<file path="config.mk">
export PLATFORM = asap7
export DESIGN_NAME = writeback_stage
export DESIGN_NICKNAME = d
export VERILOG_FILES = /design/src/rtl/writeback_stage.sv
export SDC_FILE = /design/constraint.sdc
export NUM_CORES = 1
export LEC_CHECK = 0
export ABC_AREA = 1
export BUFFER_PORTS_ARGS = -buffer_cell BUFx2_ASAP7_75t_R
export CORE_ASPECT_RATIO = 1.25
export CORE_MARGIN = 1
export CORE_UTILIZATION = 50
export CORNER = BC
export DETAILED_ROUTE_END_ITERATION = 8
export GPL_TIMING_DRIVEN = 0
export PLACE_DENSITY = 0.79
export SLEW_MARGIN = 20
export SYNTH_ARGS = -nofsm -noshare
export SYNTH_HDL_FRONTEND = slang
export SYNTH_SLANG_ARGS = --single-unit
</file>
<file path="constraint.sdc">
# times in ps, capacitances in fF
create_clock -name clk -period 285 [get_ports clk]
set_input_delay 28.5 -clock clk [delete_from_list [all_inputs] [get_ports clk]]
set_output_delay 28.5 -clock clk [all_outputs]
set_load 3 [all_outputs]
</file>
<file path="src/rtl/writeback_stage.sv">
// +----------------------------------------------------------------------------+
// | Module      : writeback_stage                                              |
// | Description : Final RV32I pipeline stage. Holds the MEM/WB register, waits |
// |               for the data-memory load response, aligns and extends load   |
// |               data, drives the register-file write port, exposes a WB      |
// |               forwarding tap and counts retired instructions.              |
// | Revision    : 1.0 - initial release                                        |
// +----------------------------------------------------------------------------+
// Ports
//   clk             pipeline clock, all state on posedge
//   rst             asynchronous active-low reset
//   mem_valid       MEM stage presents an instruction
//   wb_ready        WB accepts the MEM instruction on this posedge (combinational)
//   mem_reg_write   instruction writes rd
//   mem_rd_addr     destination register
//   mem_result_src  00 ALU, 01 load, 10 pc+4, 11 reserved (retires, no write)
//   mem_alu_result  ALU result, also the load byte address
//   mem_pc_plus4    link value for JAL/JALR
//   mem_funct3      load type
//   dmem_rvalid     load response valid (single-cycle pulse)
//   dmem_rdata      word-aligned load response word
//   WrData/WrAddress/WrEn               register-file write port (RF commits on negedge)
//   wb_fwd_valid/wb_fwd_addr/wb_fwd_data mirror of the write port
//   stall_o         WB blocked waiting for a load response
//   load_fault      1-cycle pulse: misaligned load or illegal funct3
//   instret         64-bit retired-instruction count
// Only WIDTH = 32 is supported.

`default_nettype none

module writeback_stage #(
  parameter int WIDTH     = 32,
  parameter int ADDR_BITS = 5
) (
  input  logic                 clk,
  input  logic                 rst,
  input  logic                 mem_valid,
  output logic                 wb_ready,
  input  logic                 mem_reg_write,
  input  logic [ADDR_BITS-1:0] mem_rd_addr,
  input  logic [1:0]           mem_result_src,
  input  logic [WIDTH-1:0]     mem_alu_result,
  input  logic [WIDTH-1:0]     mem_pc_plus4,
  input  logic [2:0]           mem_funct3,
  input  logic                 dmem_rvalid,
  input  logic [WIDTH-1:0]     dmem_rdata,
  output logic [WIDTH-1:0]     WrData,
  output logic [ADDR_BITS-1:0] WrAddress,
  output logic                 WrEn,
  output logic                 wb_fwd_valid,
  output logic [ADDR_BITS-1:0] wb_fwd_addr,
  output logic [WIDTH-1:0]     wb_fwd_data,
  output logic                 stall_o,
  output logic                 load_fault,
  output logic [63:0]          instret
);

  localparam logic [1:0] c_SRC_ALU  = 2'b00;
  localparam logic [1:0] c_SRC_LOAD = 2'b01;
  localparam logic [1:0] c_SRC_LINK = 2'b10;
  localparam logic [1:0] c_SRC_RSVD = 2'b11;

  localparam logic [2:0] c_F3_LB  = 3'b000;
  localparam logic [2:0] c_F3_LH  = 3'b001;
  localparam logic [2:0] c_F3_LW  = 3'b010;
  localparam logic [2:0] c_F3_LBU = 3'b100;
  localparam logic [2:0] c_F3_LHU = 3'b101;

  typedef enum logic [1:0] {
    S_EMPTY     = 2'd0,
    S_FULL_ALU  = 2'd1,
    S_FULL_LOAD = 2'd2
  } state_t;

  state_t                 state_q;
  logic                   reg_write_q;
  logic [ADDR_BITS-1:0]   rd_q;
  logic [1:0]             src_q;
  logic [WIDTH-1:0]       alu_q;
  logic [WIDTH-1:0]       pc4_q;
  logic [2:0]             funct3_q;
  logic [63:0]            instret_q;
  logic [63:0]            instret_d;

  logic                   w_complete;
  logic                   w_capture;
  logic                   w_bad_load;
  logic [1:0]             w_off;
  logic [7:0]             w_byte;
  logic [15:0]            w_half;
  logic [WIDTH-1:0]       w_load_data;
  logic [WIDTH-1:0]       w_wr_data;
  logic                   w_wr_en;

  // A held ALU-type instruction always finishes in its first cycle; a load
  // finishes on whichever cycle the response pulse shows up.
  assign w_complete = (state_q == S_FULL_ALU) ||
                      ((state_q == S_FULL_LOAD) && dmem_rvalid);
  assign wb_ready   = (state_q == S_EMPTY) || w_complete;
  assign w_capture  = mem_valid && wb_ready;
  assign stall_o    = (state_q == S_FULL_LOAD) && !dmem_rvalid;
  assign instret_d  = instret_q + 64'd1;

  // ---------------------------------------------------------------------------
  // Load alignment: pick the addressed byte / half out of the response word.
  // ---------------------------------------------------------------------------
  assign w_off = alu_q[1:0];

  always_comb begin
    w_byte = dmem_rdata[7:0];
    case (w_off)
      2'd0: w_byte = dmem_rdata[7:0];
      2'd1: w_byte = dmem_rdata[15:8];
      2'd2: w_byte = dmem_rdata[23:16];
      2'd3: w_byte = dmem_rdata[31:24];
      default: w_byte = dmem_rdata[7:0];
    endcase
  end

  assign w_half = w_off[1] ? dmem_rdata[31:16] : dmem_rdata[15:0];

  always_comb begin
    w_load_data = dmem_rdata;
    w_bad_load  = 1'b0;
    case (funct3_q)
      c_F3_LB:  w_load_data = {{(WIDTH-8){w_byte[7]}}, w_byte};
      c_F3_LBU: w_load_data = {{(WIDTH-8){1'b0}}, w_byte};
      c_F3_LH: begin
        w_load_data = {{(WIDTH-16){w_half[15]}}, w_half};
        w_bad_load  = w_off[0];
      end
      c_F3_LHU: begin
        w_load_data = {{(WIDTH-16){1'b0}}, w_half};
        w_bad_load  = w_off[0];
      end
      c_F3_LW: begin
        w_load_data = dmem_rdata;
        w_bad_load  = (w_off != 2'd0);
      end
      default: begin
        // 011, 110, 111 are not RV32I loads
        w_load_data = dmem_rdata;
        w_bad_load  = 1'b1;
      end
    endcase
  end

  // Only a completing load can fault; an idle or ALU-state response is ignored.
  assign load_fault = (state_q == S_FULL_LOAD) && dmem_rvalid && w_bad_load;

  always_comb begin
    w_wr_data = alu_q;
    case (src_q)
      c_SRC_ALU:  w_wr_data = alu_q;
      c_SRC_LOAD: w_wr_data = w_load_data;
      c_SRC_LINK: w_wr_data = pc4_q;
      default:    w_wr_data = alu_q;
    endcase
  end

  // Reserved source and faulting loads still retire, they just never write.
  assign w_wr_en = w_complete && reg_write_q && (rd_q != '0) &&
                   !load_fault && (src_q != c_SRC_RSVD);

  assign WrEn         = w_wr_en;
  assign WrData       = w_wr_data;
  assign WrAddress    = rd_q;
  assign wb_fwd_valid = w_wr_en;
  assign wb_fwd_data  = w_wr_data;
  assign wb_fwd_addr  = rd_q;
  assign instret      = instret_q;

  // ---------------------------------------------------------------------------
  // State machine, MEM/WB register and retire counter.
  // Capture takes priority over the return to EMPTY so that completion and a
  // new capture on the same edge give one instruction per cycle.
  // ---------------------------------------------------------------------------
  always_ff @(posedge clk or negedge rst) begin
    if (!rst) begin
      state_q     <= S_EMPTY;
      reg_write_q <= 1'b0;
      rd_q        <= '0;
      src_q       <= c_SRC_ALU;
      alu_q       <= '0;
      pc4_q       <= '0;
      funct3_q    <= 3'b000;
      instret_q   <= 64'd0;
    end else begin
      if (w_capture) begin
        reg_write_q <= mem_reg_write;
        rd_q        <= mem_rd_addr;
        src_q       <= mem_result_src;
        alu_q       <= mem_alu_result;
        pc4_q       <= mem_pc_plus4;
        funct3_q    <= mem_funct3;
        state_q     <= (mem_result_src == c_SRC_LOAD) ? S_FULL_LOAD : S_FULL_ALU;
      end else if (w_complete) begin
        state_q <= S_EMPTY;
      end
      if (w_complete) begin
        instret_q <= instret_d;
      end
    end
  end

endmodule

`default_nettype wire

</file>
### Yosys cells after proc, flatten, opt, wreduce, memory -nomap -nowiden

Index checks and enable logic that the tools add are counted.

| operators by class | value |
|---|---|
| bitwise gates (word level) | 0 |
| reduce and logical (&&, ||, !) cells | 20 |
| multiplexer cells | 8 |
| multipliers | 0 |
| divide/modulo/power cells | 0 |
| shift-type cells | 0 |
| $lt $le $gt $ge | 0 |
| equality and inequality tests | 13 |
| $add $sub $neg | 1 |

Operator list:

| cell | count |
|---|---|
| $pmux W32 S4 | 1 |
| $add A64 B1 Y64 const B | 1 |
| $pmux W32 S2 | 1 |
| $pmux W8 S4 | 1 |
| $mux W16 | 1 |
| $eq A2 B1 Y1 const B | 4 |
| $eq A2 B2 Y1 const B | 4 |
| $logic_and A1 B1 Y1 | 8 |
| $eq A3 B3 Y1 const B | 2 |
| $mux W2 | 3 |
| $reduce_bool A5 Y1 | 1 |
| $logic_not A2 Y1 | 2 |
| $reduce_bool A2 Y1 | 2 |
| $reduce_or A2 Y1 | 2 |
| $eq A3 B1 Y1 const B | 1 |
| $eq A3 B2 Y1 const B | 1 |
| $logic_not A3 Y1 | 1 |
| $pmux W1 S3 | 1 |
| $logic_not A1 Y1 | 2 |
| $logic_or A1 B1 Y1 | 2 |
| $ne A2 B2 Y1 const B | 1 |

| word-level totals | value |
|---|---|
| output and inout port bits | 143 |
| bits in latches | 0 |
| bits in registers | 141 |
| logic and storage cells | 50 |
| input port bits | 111 |
| memory bits (writable) | 0 |
| memories kept | 0 |
| ROM bits | 0 |

### Longest topological paths before layout

Gate-level depths: netlist of the first run.

| depth | value |
|---|---|
| depth in word-level cells | 7 |
| mapped depth | 9 |
| gate-level depth less buffers | 9 |

### Worst setup path after synthesis of the first run

Ideal clock, no wire load.

| timing | value |
|---|---|
| kind | register to output |
| start | register alu_q[1] |
| end | output wb_fwd_data[22] |
| arrival | 212.6 ps |
| stages on the path, launching flop included | 10 |
| setup slack | 43.9 ps |
| data required time | 256.5 ps |
| path through | DFFASRHQNx1 BUFx6f NAND2x1 OAI21x1 AOI21x1 AND2x4 BUFx4f AOI211x1 OAI21x1 BUFx2 |

| between the ends | value |
|---|---|
| word-level cells in the longest chain between the ends | 4 |
| elaborated cells on any way between the ends | 8 |

Ends and longest elaborated chain:

| item | line | source |
|---|---|---|
| from (decl) | 79 | `logic [WIDTH-1:0] alu_q;` |
| from (signal assigned) | 193 | `alu_q <= mem_alu_result;` |
| $eq A2 B2 Y1 (tied with other cells) | 111 | `case (w_off)` |
| $pmux W8 S4 | 111 |  |
| $pmux W32 S4 (*) | 125 | `case (funct3_q)` |
| $pmux W32 S2 (*) | 153 | `case (src_q)` |
| to (decl) | 52 | `output logic [WIDTH-1:0] wb_fwd_data,` |

Every way passes the cells marked *; elsewhere a longest branch is shown, timed or not.

### Final worst setup path of the first run

Ends and elaborated chain as after synthesis.

==> results of run 1 <==
where the power goes:
group | total (W) | switching (W) | internal (W)
Combinational | 0.00147 | 0.000789 | 0.000677
Sequential | 0.000813 | 0.0000787 | 0.000734
Clock | 0.000738 | 0.000347 | 0.000392
layout by cell type (no fill, tap or decap), types with 3 or more instances in the layout:
cell type      n
INVx5          7
INVx2          8
AO21x1       106
NAND2x1      114
NAND3x1        9
XOR2x2        52
AND2x4         3
AO221x1        4
OAI22x1        6
BUFx2        410
NOR2x2        18
AND2x2        21
NOR2x1       123
AOI22x1       22
AND4x1         6
BUFx3         62
OAI21x1       33
AND5x1         3
AOI211x1      16
BUFx6f        29
AO22x1        18
INVx1        166
DFFASRHQNx1  141
INVx4          7
AOI21x1        3
TIEHIx1      141
NAND2x2        8
OA21x2        12
AND3x1        93
BUFx10        16
XOR2x1         6
state kept, by name (all words and copies together) (netlist names):
| register | flops |
|---|---|
| alu_q | 32 |
| funct3_q | 3 |
| state_q | 2 |
| instret | 64 |
| reg_write_q | 1 |
| pc4_q | 32 |
| src_q | 2 |
| WrAddress | 5 |
cells by family after synthesis:
| kind of cell | count (synthesis) | share of synthesized area |
|---|---|---|
| simple gates | 406 | 0.271 |
| buf+inv | 261 | 0.102 |
| flops | 141 | 0.382 |
| other cells | 1 | 0.000312 |
| xor+xnor | 58 | 0.0670 |
| compound gates | 223 | 0.178 |
through the flow:
step / utilization / instances / hold WS (ps) / cell area [um^2] / worst slack [ps]
finish: 0.687 / 1823 / 2.54 / 191 / -13.4
global route: 0.687 / 1823 / 0.319 / 191 / -17.9
CTS: 0.682 / 1813 / 0.0492 / 189 / -11.9
detailed placement: 0.609 / 1622 / 39.0 / 169 / 19.1
global placement: 0.607 / 1620 / 44.5 / 169 / 19.8
floorplan: - / 1230 / 11.6 / 146 / 43.9
metal layers:
| metal | track usage | vias to the layer above |
|---|---|---|
| M1 | - | 4459 |
| M2 | 0.248 | 6346 |
| M3 | 0.301 | 952 |
| M4 | 0.0512 | 160 |
| M5 | 0.0442 | 0 |
| M6 | 0 | 0 |
| M7 | 0 | - |
synth_stat cells, drive strengths merged:
master and n:
NAND2 122, BUF 83, AND5 3, XOR2 58
DFFASRHQN 141, AO221 4, NOR2 141, INV 178
AO21 107, AOI22 22, NAND3 10, TIEHI 1
AOI21 3, OR4 2, AND3 94, OA21 12
OAI21 33, NOR3 2, AO22 20, OAI22 6
AND2 24, OR2 2, AND4 6, AOI211 16
area by class of cell:
type	instances	area [um^2]	share of cell area
clock inverter	13	1.69	0.00887
inverter	178	8.08	0.0423
tap	138	4.02	0.0211
tie	141	6.17	0.0323
buffer	81	7.07	0.0371
multi-input combinational	687	72.8	0.382
sequential	141	53.5	0.280
timing repair buffer	425	33.8	0.177
clock buffer	19	3.67	0.0193
worst max-delay path: cells and delay by family (launching register included):
family          cells  cell delay, ps
flops               1              50
simple gates        2              30
buf+inv             5              81
compound gates      3              42
final timing paths:
path                               startpoint              end  slack [ps]  depth (start not counted)
max reg2reg                        state_q[0]      instret[35]          51                          9
min reg2reg                       instret[59]      instret[59]          45                          1
min                        mem_alu_result[19]        alu_q[19]           3                          4
max in group asynchronous                 rst         alu_q[5]         194                          5
min in group asynchronous                 rst      instret[55]           5                          4
max                                  alu_q[1]  wb_fwd_data[22]         -13                         10
repair_timing:
| item | 4_1_cts | 5_1_grt |
|---|---|---|
| setup buffers | 15 | 6 |
| cloned | 2 | 0 |
| endpoints found under the setup margin | 66 | 55 |
| resized for setup | 114 | 28 |
| endpoints found under the hold margin | 108 | 5 |
| hold buffers | 143 | 5 |
| pin swaps | 30 | 22 |
==> summary.md, run 1 <==
| Metric | Value |
|---|---|
| Antenna fix cells | `0` |
| Yosys reg bits | `between 100 and 150` |
| Area share of the largest cell type after synthesis | `0.382` |
| CP max FO | `5` |
| WL M3 | `2100 um` |
| Total core area | `around 280 um^2` |
| H-tree Lvls | `4` |
| Setup violations, final | `38` |
| RD Place Congestion | `~0.60` |
| First-pass GRT wire length | `roughly 5900 um` |
| Num CTS Buffers | `17` |
| Drt pass-1 iters | `4` |
| CTS tree | `done` |
| Vias/cell | `~6.5` |
| CP max-delay cell | `DFFASRHQNx1` |
| Crit path top cell by count | `BUFx6f` |
| Final period util | `1.05` |
| DRC | `0` |
| Setup_tns | `-220 ps` |
| Synth area leaders | `DFFASRHQNx1 38%, NOR2x1 8.0%, NAND2x1 7.1%` |
| Syn Area/Cell | `0.128 um^2` |
| Global route overflow | `0` |
| Worst Slack Setup Final | `-13.4 ps` |
| Crit path cell chain | `BUFx3, AND2x4, AO21x1, AND3x1, BUFx6f, BUFx6f, AOI211x1, OAI21x1, BUFx3, BUFx6f` |
| Worst EP required | `257 ps` |
| Final Net Count | `~1800` |
| Fillers | `roughly 1300` |
| Area Growth Syn to Fin | `36.2%` |
| Status | `complete, but fails checks` |
| Layout cell share with drive strength beyond 1 | `0.398` |
| M4 Wirelength | `495 um` |
| Unique cell type count in the Yosys netlist | `34` |
| Skew final | `4.14 ps` |
| Vias in the first global route | `about 12000` |
| Initial Utilization | `0.504` |
| Std cell rows | `around 70` |
| Unrepaired setup endpoints after global routing | `true` |
| DRT iter0 DRCs | `between 150 and 200` |
| Synth Instances | `between 1000 and 1500` |
| # IOs | `254` |
| Gr usage total | `0.133` |
| Biggest area consumer among synthesized cells | `DFFASRHQNx1` |
| Minimum clock period | `~300 ps` |
| Worst Hold Class | `primary input to flop` |
| Max VDD drop | `between 6 and 7 mV` |
| Violations in the final reports | `setup timing` |
| DIE AREA | `351 um^2` |
| # port buffers | `~250` |
| M2 wire length | `~1100 um` |
| Max-cap violation count | `0` |
| Root Buffer | `BUFx4` |
| Die height | `20.7 um` |
| Hold Fails Final Rpt | `0` |
| Detailed Route WL | `3860 um` |
| Final Power | `between 0.003 and 0.004 W` |
| Max Used Layer | `M5` |
| Achievable Freq | `about 3400 MHz` |
| Clock sink count | `141` |
| Max stage delay on crit path | `around 50 ps` |
| Worst slew pin tran | `between 100 and 150 ps` |
| Critical path data arrival time | `270 ps` |
| Detail Route Antenna Nets | `0` |
| Ys Warns | `1` |
| Relative max-transition margin | `0.638` |
| CP startpoint kind | `flop` |
| PD cells | `between 15000 and 20000 nW/um^2` |
| Sequential share of the synthesized area | `0.382` |
| Total vias in the final route | `approximately 12000` |
| Post-DP HPWL | `2970 um` |
| Die width | `around 17 um` |
| Post-Syn Area | `140 um^2` |
| DR WL/cell | `about 2.1 um` |
| Leak | `about 100 nW` |
| Largest net degree at the start of global routing | `between 60 and 70` |
| Clock Latency Late Sink | `~63 ps` |
| Crit path kind | `flop to output pin` |
| CP endpoint kind | `output pin` |
| Clock transition at the registers of the reported paths | `about 13 ps` |
| Max Buffers Root-to-Sink | `2` |
| Max-slew violations | `0` |
Note: power is estimated with default switching activity, not from simulation.
==> run 2, diff against run 1 <==
- PLACE_DENSITY: 0.79 -> 0.82
- clock period: 285 -> 270 ps (I/O delays scaled with it)
==> summary.md, run 2 (synthesis gave the netlist of run 1 again) <==
| Metric | Value |
|---|---|
| Num CTS Buffers | `17` |
| Worst Slack Setup Final | `-28.8 ps` |
| Std cell rows | `69` |
| Post-DP HPWL | `just under 3000 um` |
| Die height | `20.7 um` |
| Max-cap violation count | `0` |
| Crit path cell chain | `BUFx6f, INVx5, AO21x1, AND3x1, BUFx6f, BUFx6f, AOI211x1, OAI21x1, BUFx3, BUFx6f` |
| Max Buffers Root-to-Sink | `2` |
| Status | `complete, but fails checks` |
| Total core area | `roughly 280 um^2` |
| DRT iter0 DRCs | `around 250` |
| Antenna fix cells | `0` |
| Detailed Route WL | `just under 4000 um` |
| Vias in the first global route | `between 10000 and 15000` |
| Max VDD drop | `6.42 mV` |
| DRC | `0` |
| Layout cell share with drive strength beyond 1 | `0.404` |
| Worst EP required | `between 200 and 250 ps` |
| Max-slew violations | `0` |
| Skew final | `between 4 and 5 ps` |
| CP endpoint kind | `output pin` |
| RD Place Congestion | `roughly 0.60` |
| Achievable Freq | `between 3000 and 4000 MHz` |
| Initial Utilization | `0.504` |
| Final hold slack | `2.54 ps` |
| Violations in the final reports | `setup timing` |
| Worst Hold Class | `primary input to async pin` |
| Crit path top cell by count | `BUFx6f` |
| Minimum clock period | `between 200 and 300 ps` |
| Commonest non-fill, non-tap cells in the layout | `406 x BUFx2, 165 x INVx1, 141 x DFFASRHQNx1, 141 x TIEHIx1, 125 x NOR2x1` |
| CTS tree | `done` |
| Final Power | `~0.0032 W` |
| Total vias in the final route | `between 10000 and 15000` |
| Largest net degree at the start of global routing | `61` |
| CP max-delay cell | `DFFASRHQNx1` |
| Setup_tns | `-1037 ps` |
| Hold Fails Final Rpt | `0` |
| Detail Route Antenna Nets | `0` |
| Leak | `just over 100 nW` |
| CP startpoint kind | `flop` |
| DR WL/cell | `approximately 2.1 um` |
| Die width | `between 15 and 20 um` |
| Max stage delay on crit path | `slightly below 50 ps` |
| Gr usage total | `0.135` |
| Setup violations, final | `62` |
| Relative max-transition margin | `0.630` |
| Worst slew pin tran | `between 100 and 150 ps` |
| Crit path kind | `flop to output pin` |
| Final Net Count | `1797` |
| Clock sink count | `around 140` |
| Buf/Inv on CP | `6` |
| RR Endpoint | `instret[35]` |
| Vias/cell | `roughly 6.6` |
| Clock Latency Late Sink | `64 ps` |
| PD cells | `approximately 17000 nW/um^2` |
| First-pass GRT wire length | `between 5000 and 6000 um` |
| Unrepaired setup endpoints after global routing | `true` |
| Critical path data arrival time | `272 ps` |
| Root Buffer | `BUFx4` |
| Drt pass-1 iters | `4` |
| # IOs | `254` |
| DIE AREA | `between 300 and 400 um^2` |
| Reg2reg start | `state_q[1]` |
| Commonest non-fill, non-tap cell in the layout | `BUFx2` |
| Area Growth Syn to Fin | `37.2%` |
| CP max FO | `8` |
| # port buffers | `252` |
| Clock transition at the registers of the reported paths | `between 10 and 15 ps` |
| Largest register FFs | `64` |
| R2R cell count | `9` |
| Final period util | `1.11` |
| Post-layout util | `0.692` |
| Slack of the worst reg-to-reg path | `35 ps` |
| Global route overflow | `0` |
| Post-placement setup slack | `approximately 8.1 ps` |
| CP delay by family, top | `buffers and inverters` |
| H-tree Lvls | `4` |
## run 2: cell types whose count changed in the layout (fill, tap and decap cells not counted), moves of 2 or more
cell,change
BUFx3,+12
NOR2x2,-2
BUFx2,-4
NOR2x1,+2
CKINVDCx5p33,-2
BUFx6f,+7
INVx3,+4
INVx4,-3
BUFx8,+2
## run 2: per-layer routing
| metal | vias up | routed length, um | track usage |
|---|---|---|---|
| M5 | 2 | 153 | 0.0387 |
| M3 | 1020 | 2190 | 0.316 |
| M7 | - | 0 | 0 |
| M2 | 6441 | 1070 | 0.246 |
| M1 | 4489 | - | - |
| M4 | 161 | 527 | 0.0501 |
| M6 | 0 | 0 | 0 |
## run 2: cell type report
type                    count  area (um^2)
fillers                  1234         85.6
multi-input cells         687         73.0
flip-flops and latches    141         53.5
repair buffers            439         35.4
inverters                 178         8.12
plain buffers              81         7.09
tie cells                 141         6.17
well taps                 138         4.02
clock buffers              20         3.79
clock inverters            12         1.06
## run 2: power breakdown
group          internal [W]  total, W  switching (W)
clock              0.000415  0.000760       0.000345
combinational      0.000747   0.00159       0.000846
sequential         0.000775  0.000859      0.0000836
## run 2: timing repair
action / 4_1_cts / 5_1_grt
setup buffers: 17 / 10
pin swaps: 42 / 9
endpoints found under the hold margin: 109 / 1
gates cloned: 2 / 0
hold buffers: 156 / 1
setup endpoints to repair: 67 / 66
gates resized for setup: 150 / 18
## run 2: per-stage QoR
step,instances,area [um^2]
after floorplan,1230,146
after global placement,1620,169
after detailed placement,1622,169
after CTS,1827,191
after global routing,1837,192
final,1837,192
## run 2: tightest hold or removal path: stages
cell and delay (ps):
BUFx2 10, BUFx2 11, BUFx4 18, BUFx16f 17
## run 2: how the worst max path moves through the flow
stage	from	endpoint	slack [ps]	depth (start not counted)
detailed placement	src_q[1]	wb_fwd_data[23]	8	7
global placement	src_q[1]	wb_fwd_data[23]	9	7
floorplan	alu_q[1]	wb_fwd_data[22]	30	9
finish	alu_q[1]	wb_fwd_data[21]	-29	10
global route	alu_q[1]	wb_fwd_data[21]	-35	10
CTS	alu_q[1]	wb_fwd_data[22]	-23	10
==> run 3, diff against run 2 <==
- REMOVE_ABC_BUFFERS: not set -> 1
- clock period: 270 -> 250 ps (I/O delays scaled with it)
==> summary.md, run 3 (synthesis gave the netlist of run 1 again) <==
| Metric | Value |
|---|---|
| Status | `complete, but fails checks` |
| Violations in the final reports | `setup timing` |
| Fin cells | `1783` |
| Sw power | `~0.0014 W` |
| Combinational power share | `0.480` |
| CP max FO | `6` |
| CTS tree | `done` |
| Std cell rows | `69` |
| Final period util | `1.12` |
| Drt pass-1 iters | `4` |
| Clock sink count | `between 100 and 150` |
| Switching share of total power | `0.412` |
| First-pass GRT wire length | `between 5000 and 6000 um` |
| Fillers | `between 1000 and 1500` |
| Max Buffers Root-to-Sink | `2` |
| Detail Route Antenna Nets | `0` |
| Commonest non-fill, non-tap cells in the layout | `341 x BUFx2, 167 x INVx1, 141 x DFFASRHQNx1, 141 x TIEHIx1, 121 x NOR2x1` |
| Die width | `roughly 17 um` |
| Crit path kind | `flop to output pin` |
| Vias/cell | `approximately 6.7` |
| Total vias in the final route | `12000` |
| Unrepaired setup endpoints after global routing | `true` |
| Skew final | `4.27 ps` |
| Worst EP required | `225 ps` |
| # port buffers | `approximately 250` |
| Gr usage total | `0.132` |
| RR Endpoint | `instret[35]` |
| Clock transition at the registers of the reported paths | `~15 ps` |
| Initial Utilization | `0.504` |
| Worst Slack Setup Final | `-30.8 ps` |
| Relative max-transition margin | `0.217` |
| Worst Hold Class | `primary input to flop` |
| Area Growth Syn to Fin | `35.5%` |
| # IOs | `254` |
| Placed cells | `~1500` |
| Hold Path End | `alu_q[3]` |
| RD Place Congestion | `0.573` |
| Num CTS Buffers | `17` |
| Post-DP HPWL | `~2700 um` |
| Max-slew violations | `0` |
| Detailed Route WL | `approximately 3800 um` |
| Hold Fails Final Rpt | `0` |
| Slack of the worst reg-to-reg path | `between 10 and 15 ps` |
| CP startpoint kind | `flop` |
| Final hold slack | `about 4.7 ps` |
| Clk pwr share | `0.247` |
| Vias in the first global route | `11500` |
| CP endpoint kind | `output pin` |
| Leak | `between 100 and 150 nW` |
| Total core area | `around 280 um^2` |
| Seq pwr share | `0.274` |
| Final Net Count | `1743` |
| Critical path data arrival time | `~260 ps` |
| Largest net degree at the start of global routing | `75` |
| Achievable Freq | `3560 MHz` |
| Global route overflow | `0` |
| DRT iter0 DRCs | `approximately 190` |
| Largest register FFs | `64` |
| DIE AREA | `about 350 um^2` |
| Setup violations, final | `67` |
| Layout cell share with drive strength beyond 1 | `0.388` |
| Clock Latency Late Sink | `63 ps` |
| DR WL/cell | `between 2 and 2.5 um` |
| Minimum clock period | `~280 ps` |
| Worst slew pin tran | `approximately 250 ps` |
| Root Buffer | `BUFx4` |
| H-tree Lvls | `4` |
| Hold Path Origin | `mem_alu_result[3]` |
| Max VDD drop | `~6.2 mV` |
| Post-placement setup slack | `-81.4 ps` |
| Int Pwr | `between 0.0015 and 0.002 W` |
| Commonest non-fill, non-tap cell in the layout | `BUFx2` |
| Reg2reg start | `state_q[0]` |
| Hold Crit Depth | `5` |
| PD cells | `between 15000 and 20000 nW/um^2` |
| Antenna fix cells | `0` |
| Die height | `roughly 21 um` |
| Max-cap violation count | `0` |
| R2R cell count | `9` |
| DRC | `0` |
## run 3: cell types whose count changed in the layout (fill, tap and decap cells not counted), moves of 3 or more
cell / change
BUFx2: -65
BUFx6f: -18
BUFx3: +16
NOR2x2: +6
NAND2x2: +5
NAND2x1: -4
NOR2x1: -4
AND2x4: -3
## run 3: worst max-delay path by stage
stage / startpoint / endpoint / slack, ps / cells after the start
global route: alu_q[1] / wb_fwd_data[18] / -40 / 8
CTS: alu_q[1] / WrData[12] / -29 / 9
global placement: src_q[0] / wb_fwd_data[24] / -217 / 6
finish: alu_q[1] / wb_fwd_data[13] / -31 / 9
detailed placement: funct3_q[1] / wb_fwd_data[18] / -81 / 6
floorplan: state_q[0] / funct3_q[0] / -133 / 5
## run 3: power groups by stage
| stage | registers, W | logic (W) | clock network (W) |
|---|---|---|---|
| floorplan | 0.000947 | 0.000932 | 0 |
| global placement | 0.000962 | 0.00131 | 0 |
| detailed placement | 0.000960 | 0.00132 | 0 |
| CTS | 0.000927 | 0.00156 | 0.000842 |
| global route | 0.000934 | 0.00168 | 0.000867 |
| finish | 0.000927 | 0.00162 | 0.000836 |
## run 3: repair_timing
item	4_1_cts	5_1_grt
setup buffers	34	10
endpoints found under the setup margin	150	73
cloned	5	1
hold endpoints to repair	116	0
hold buffers	157	0
pin swaps	15	20
resized for setup	104	24
## run 3: critical path, stage by stage, from the launching register on
cell	delay [ps]
DFFASRHQNx1	49
BUFx6f	21
BUFx12f	15
NAND2x2	6
OA21x2	17
INVx1	6
AO22x1	19
AO21x1	19
AO21x1	19
BUFx3	17
## run 3: metal layers
metal / wire, um / vias up / global-route usage
M1: - / 4385 / -
M2: 1050 / 6428 / 0.250
M3: 2130 / 1008 / 0.302
M4: 521 / 155 / 0.0506
M5: 132 / 0 / 0.0340
M6: 0 / 0 / 0
M7: 0 / - / 0
## run 3: layout make-up
type,instances,area [um^2],share of cell area
clock buffer,17,3.37,0.0177
timing repair inverter,1,0.0583,0.000307
tap,138,4.02,0.0212
inverter,178,8.34,0.0439
multi-input combinational,691,74.0,0.390
clock inverter,15,2.36,0.0124
tie,141,6.17,0.0325
timing repair buffer,461,38.0,0.200
sequential,141,53.5,0.282
## run 3: per-stage QoR
stage / utilization / TNS [ps] / power, W / cell area [um^2]
after floorplan: - / -16936 / 0.00188 / 140
after global placement: 0.584 / -28238 / 0.00227 / 162
after detailed placement: 0.591 / -8641 / 0.00228 / 164
after CTS: 0.676 / -1558 / 0.00333 / 188
after global routing: 0.683 / -2274 / 0.00348 / 190
final: 0.683 / -1637 / 0.00339 / 190
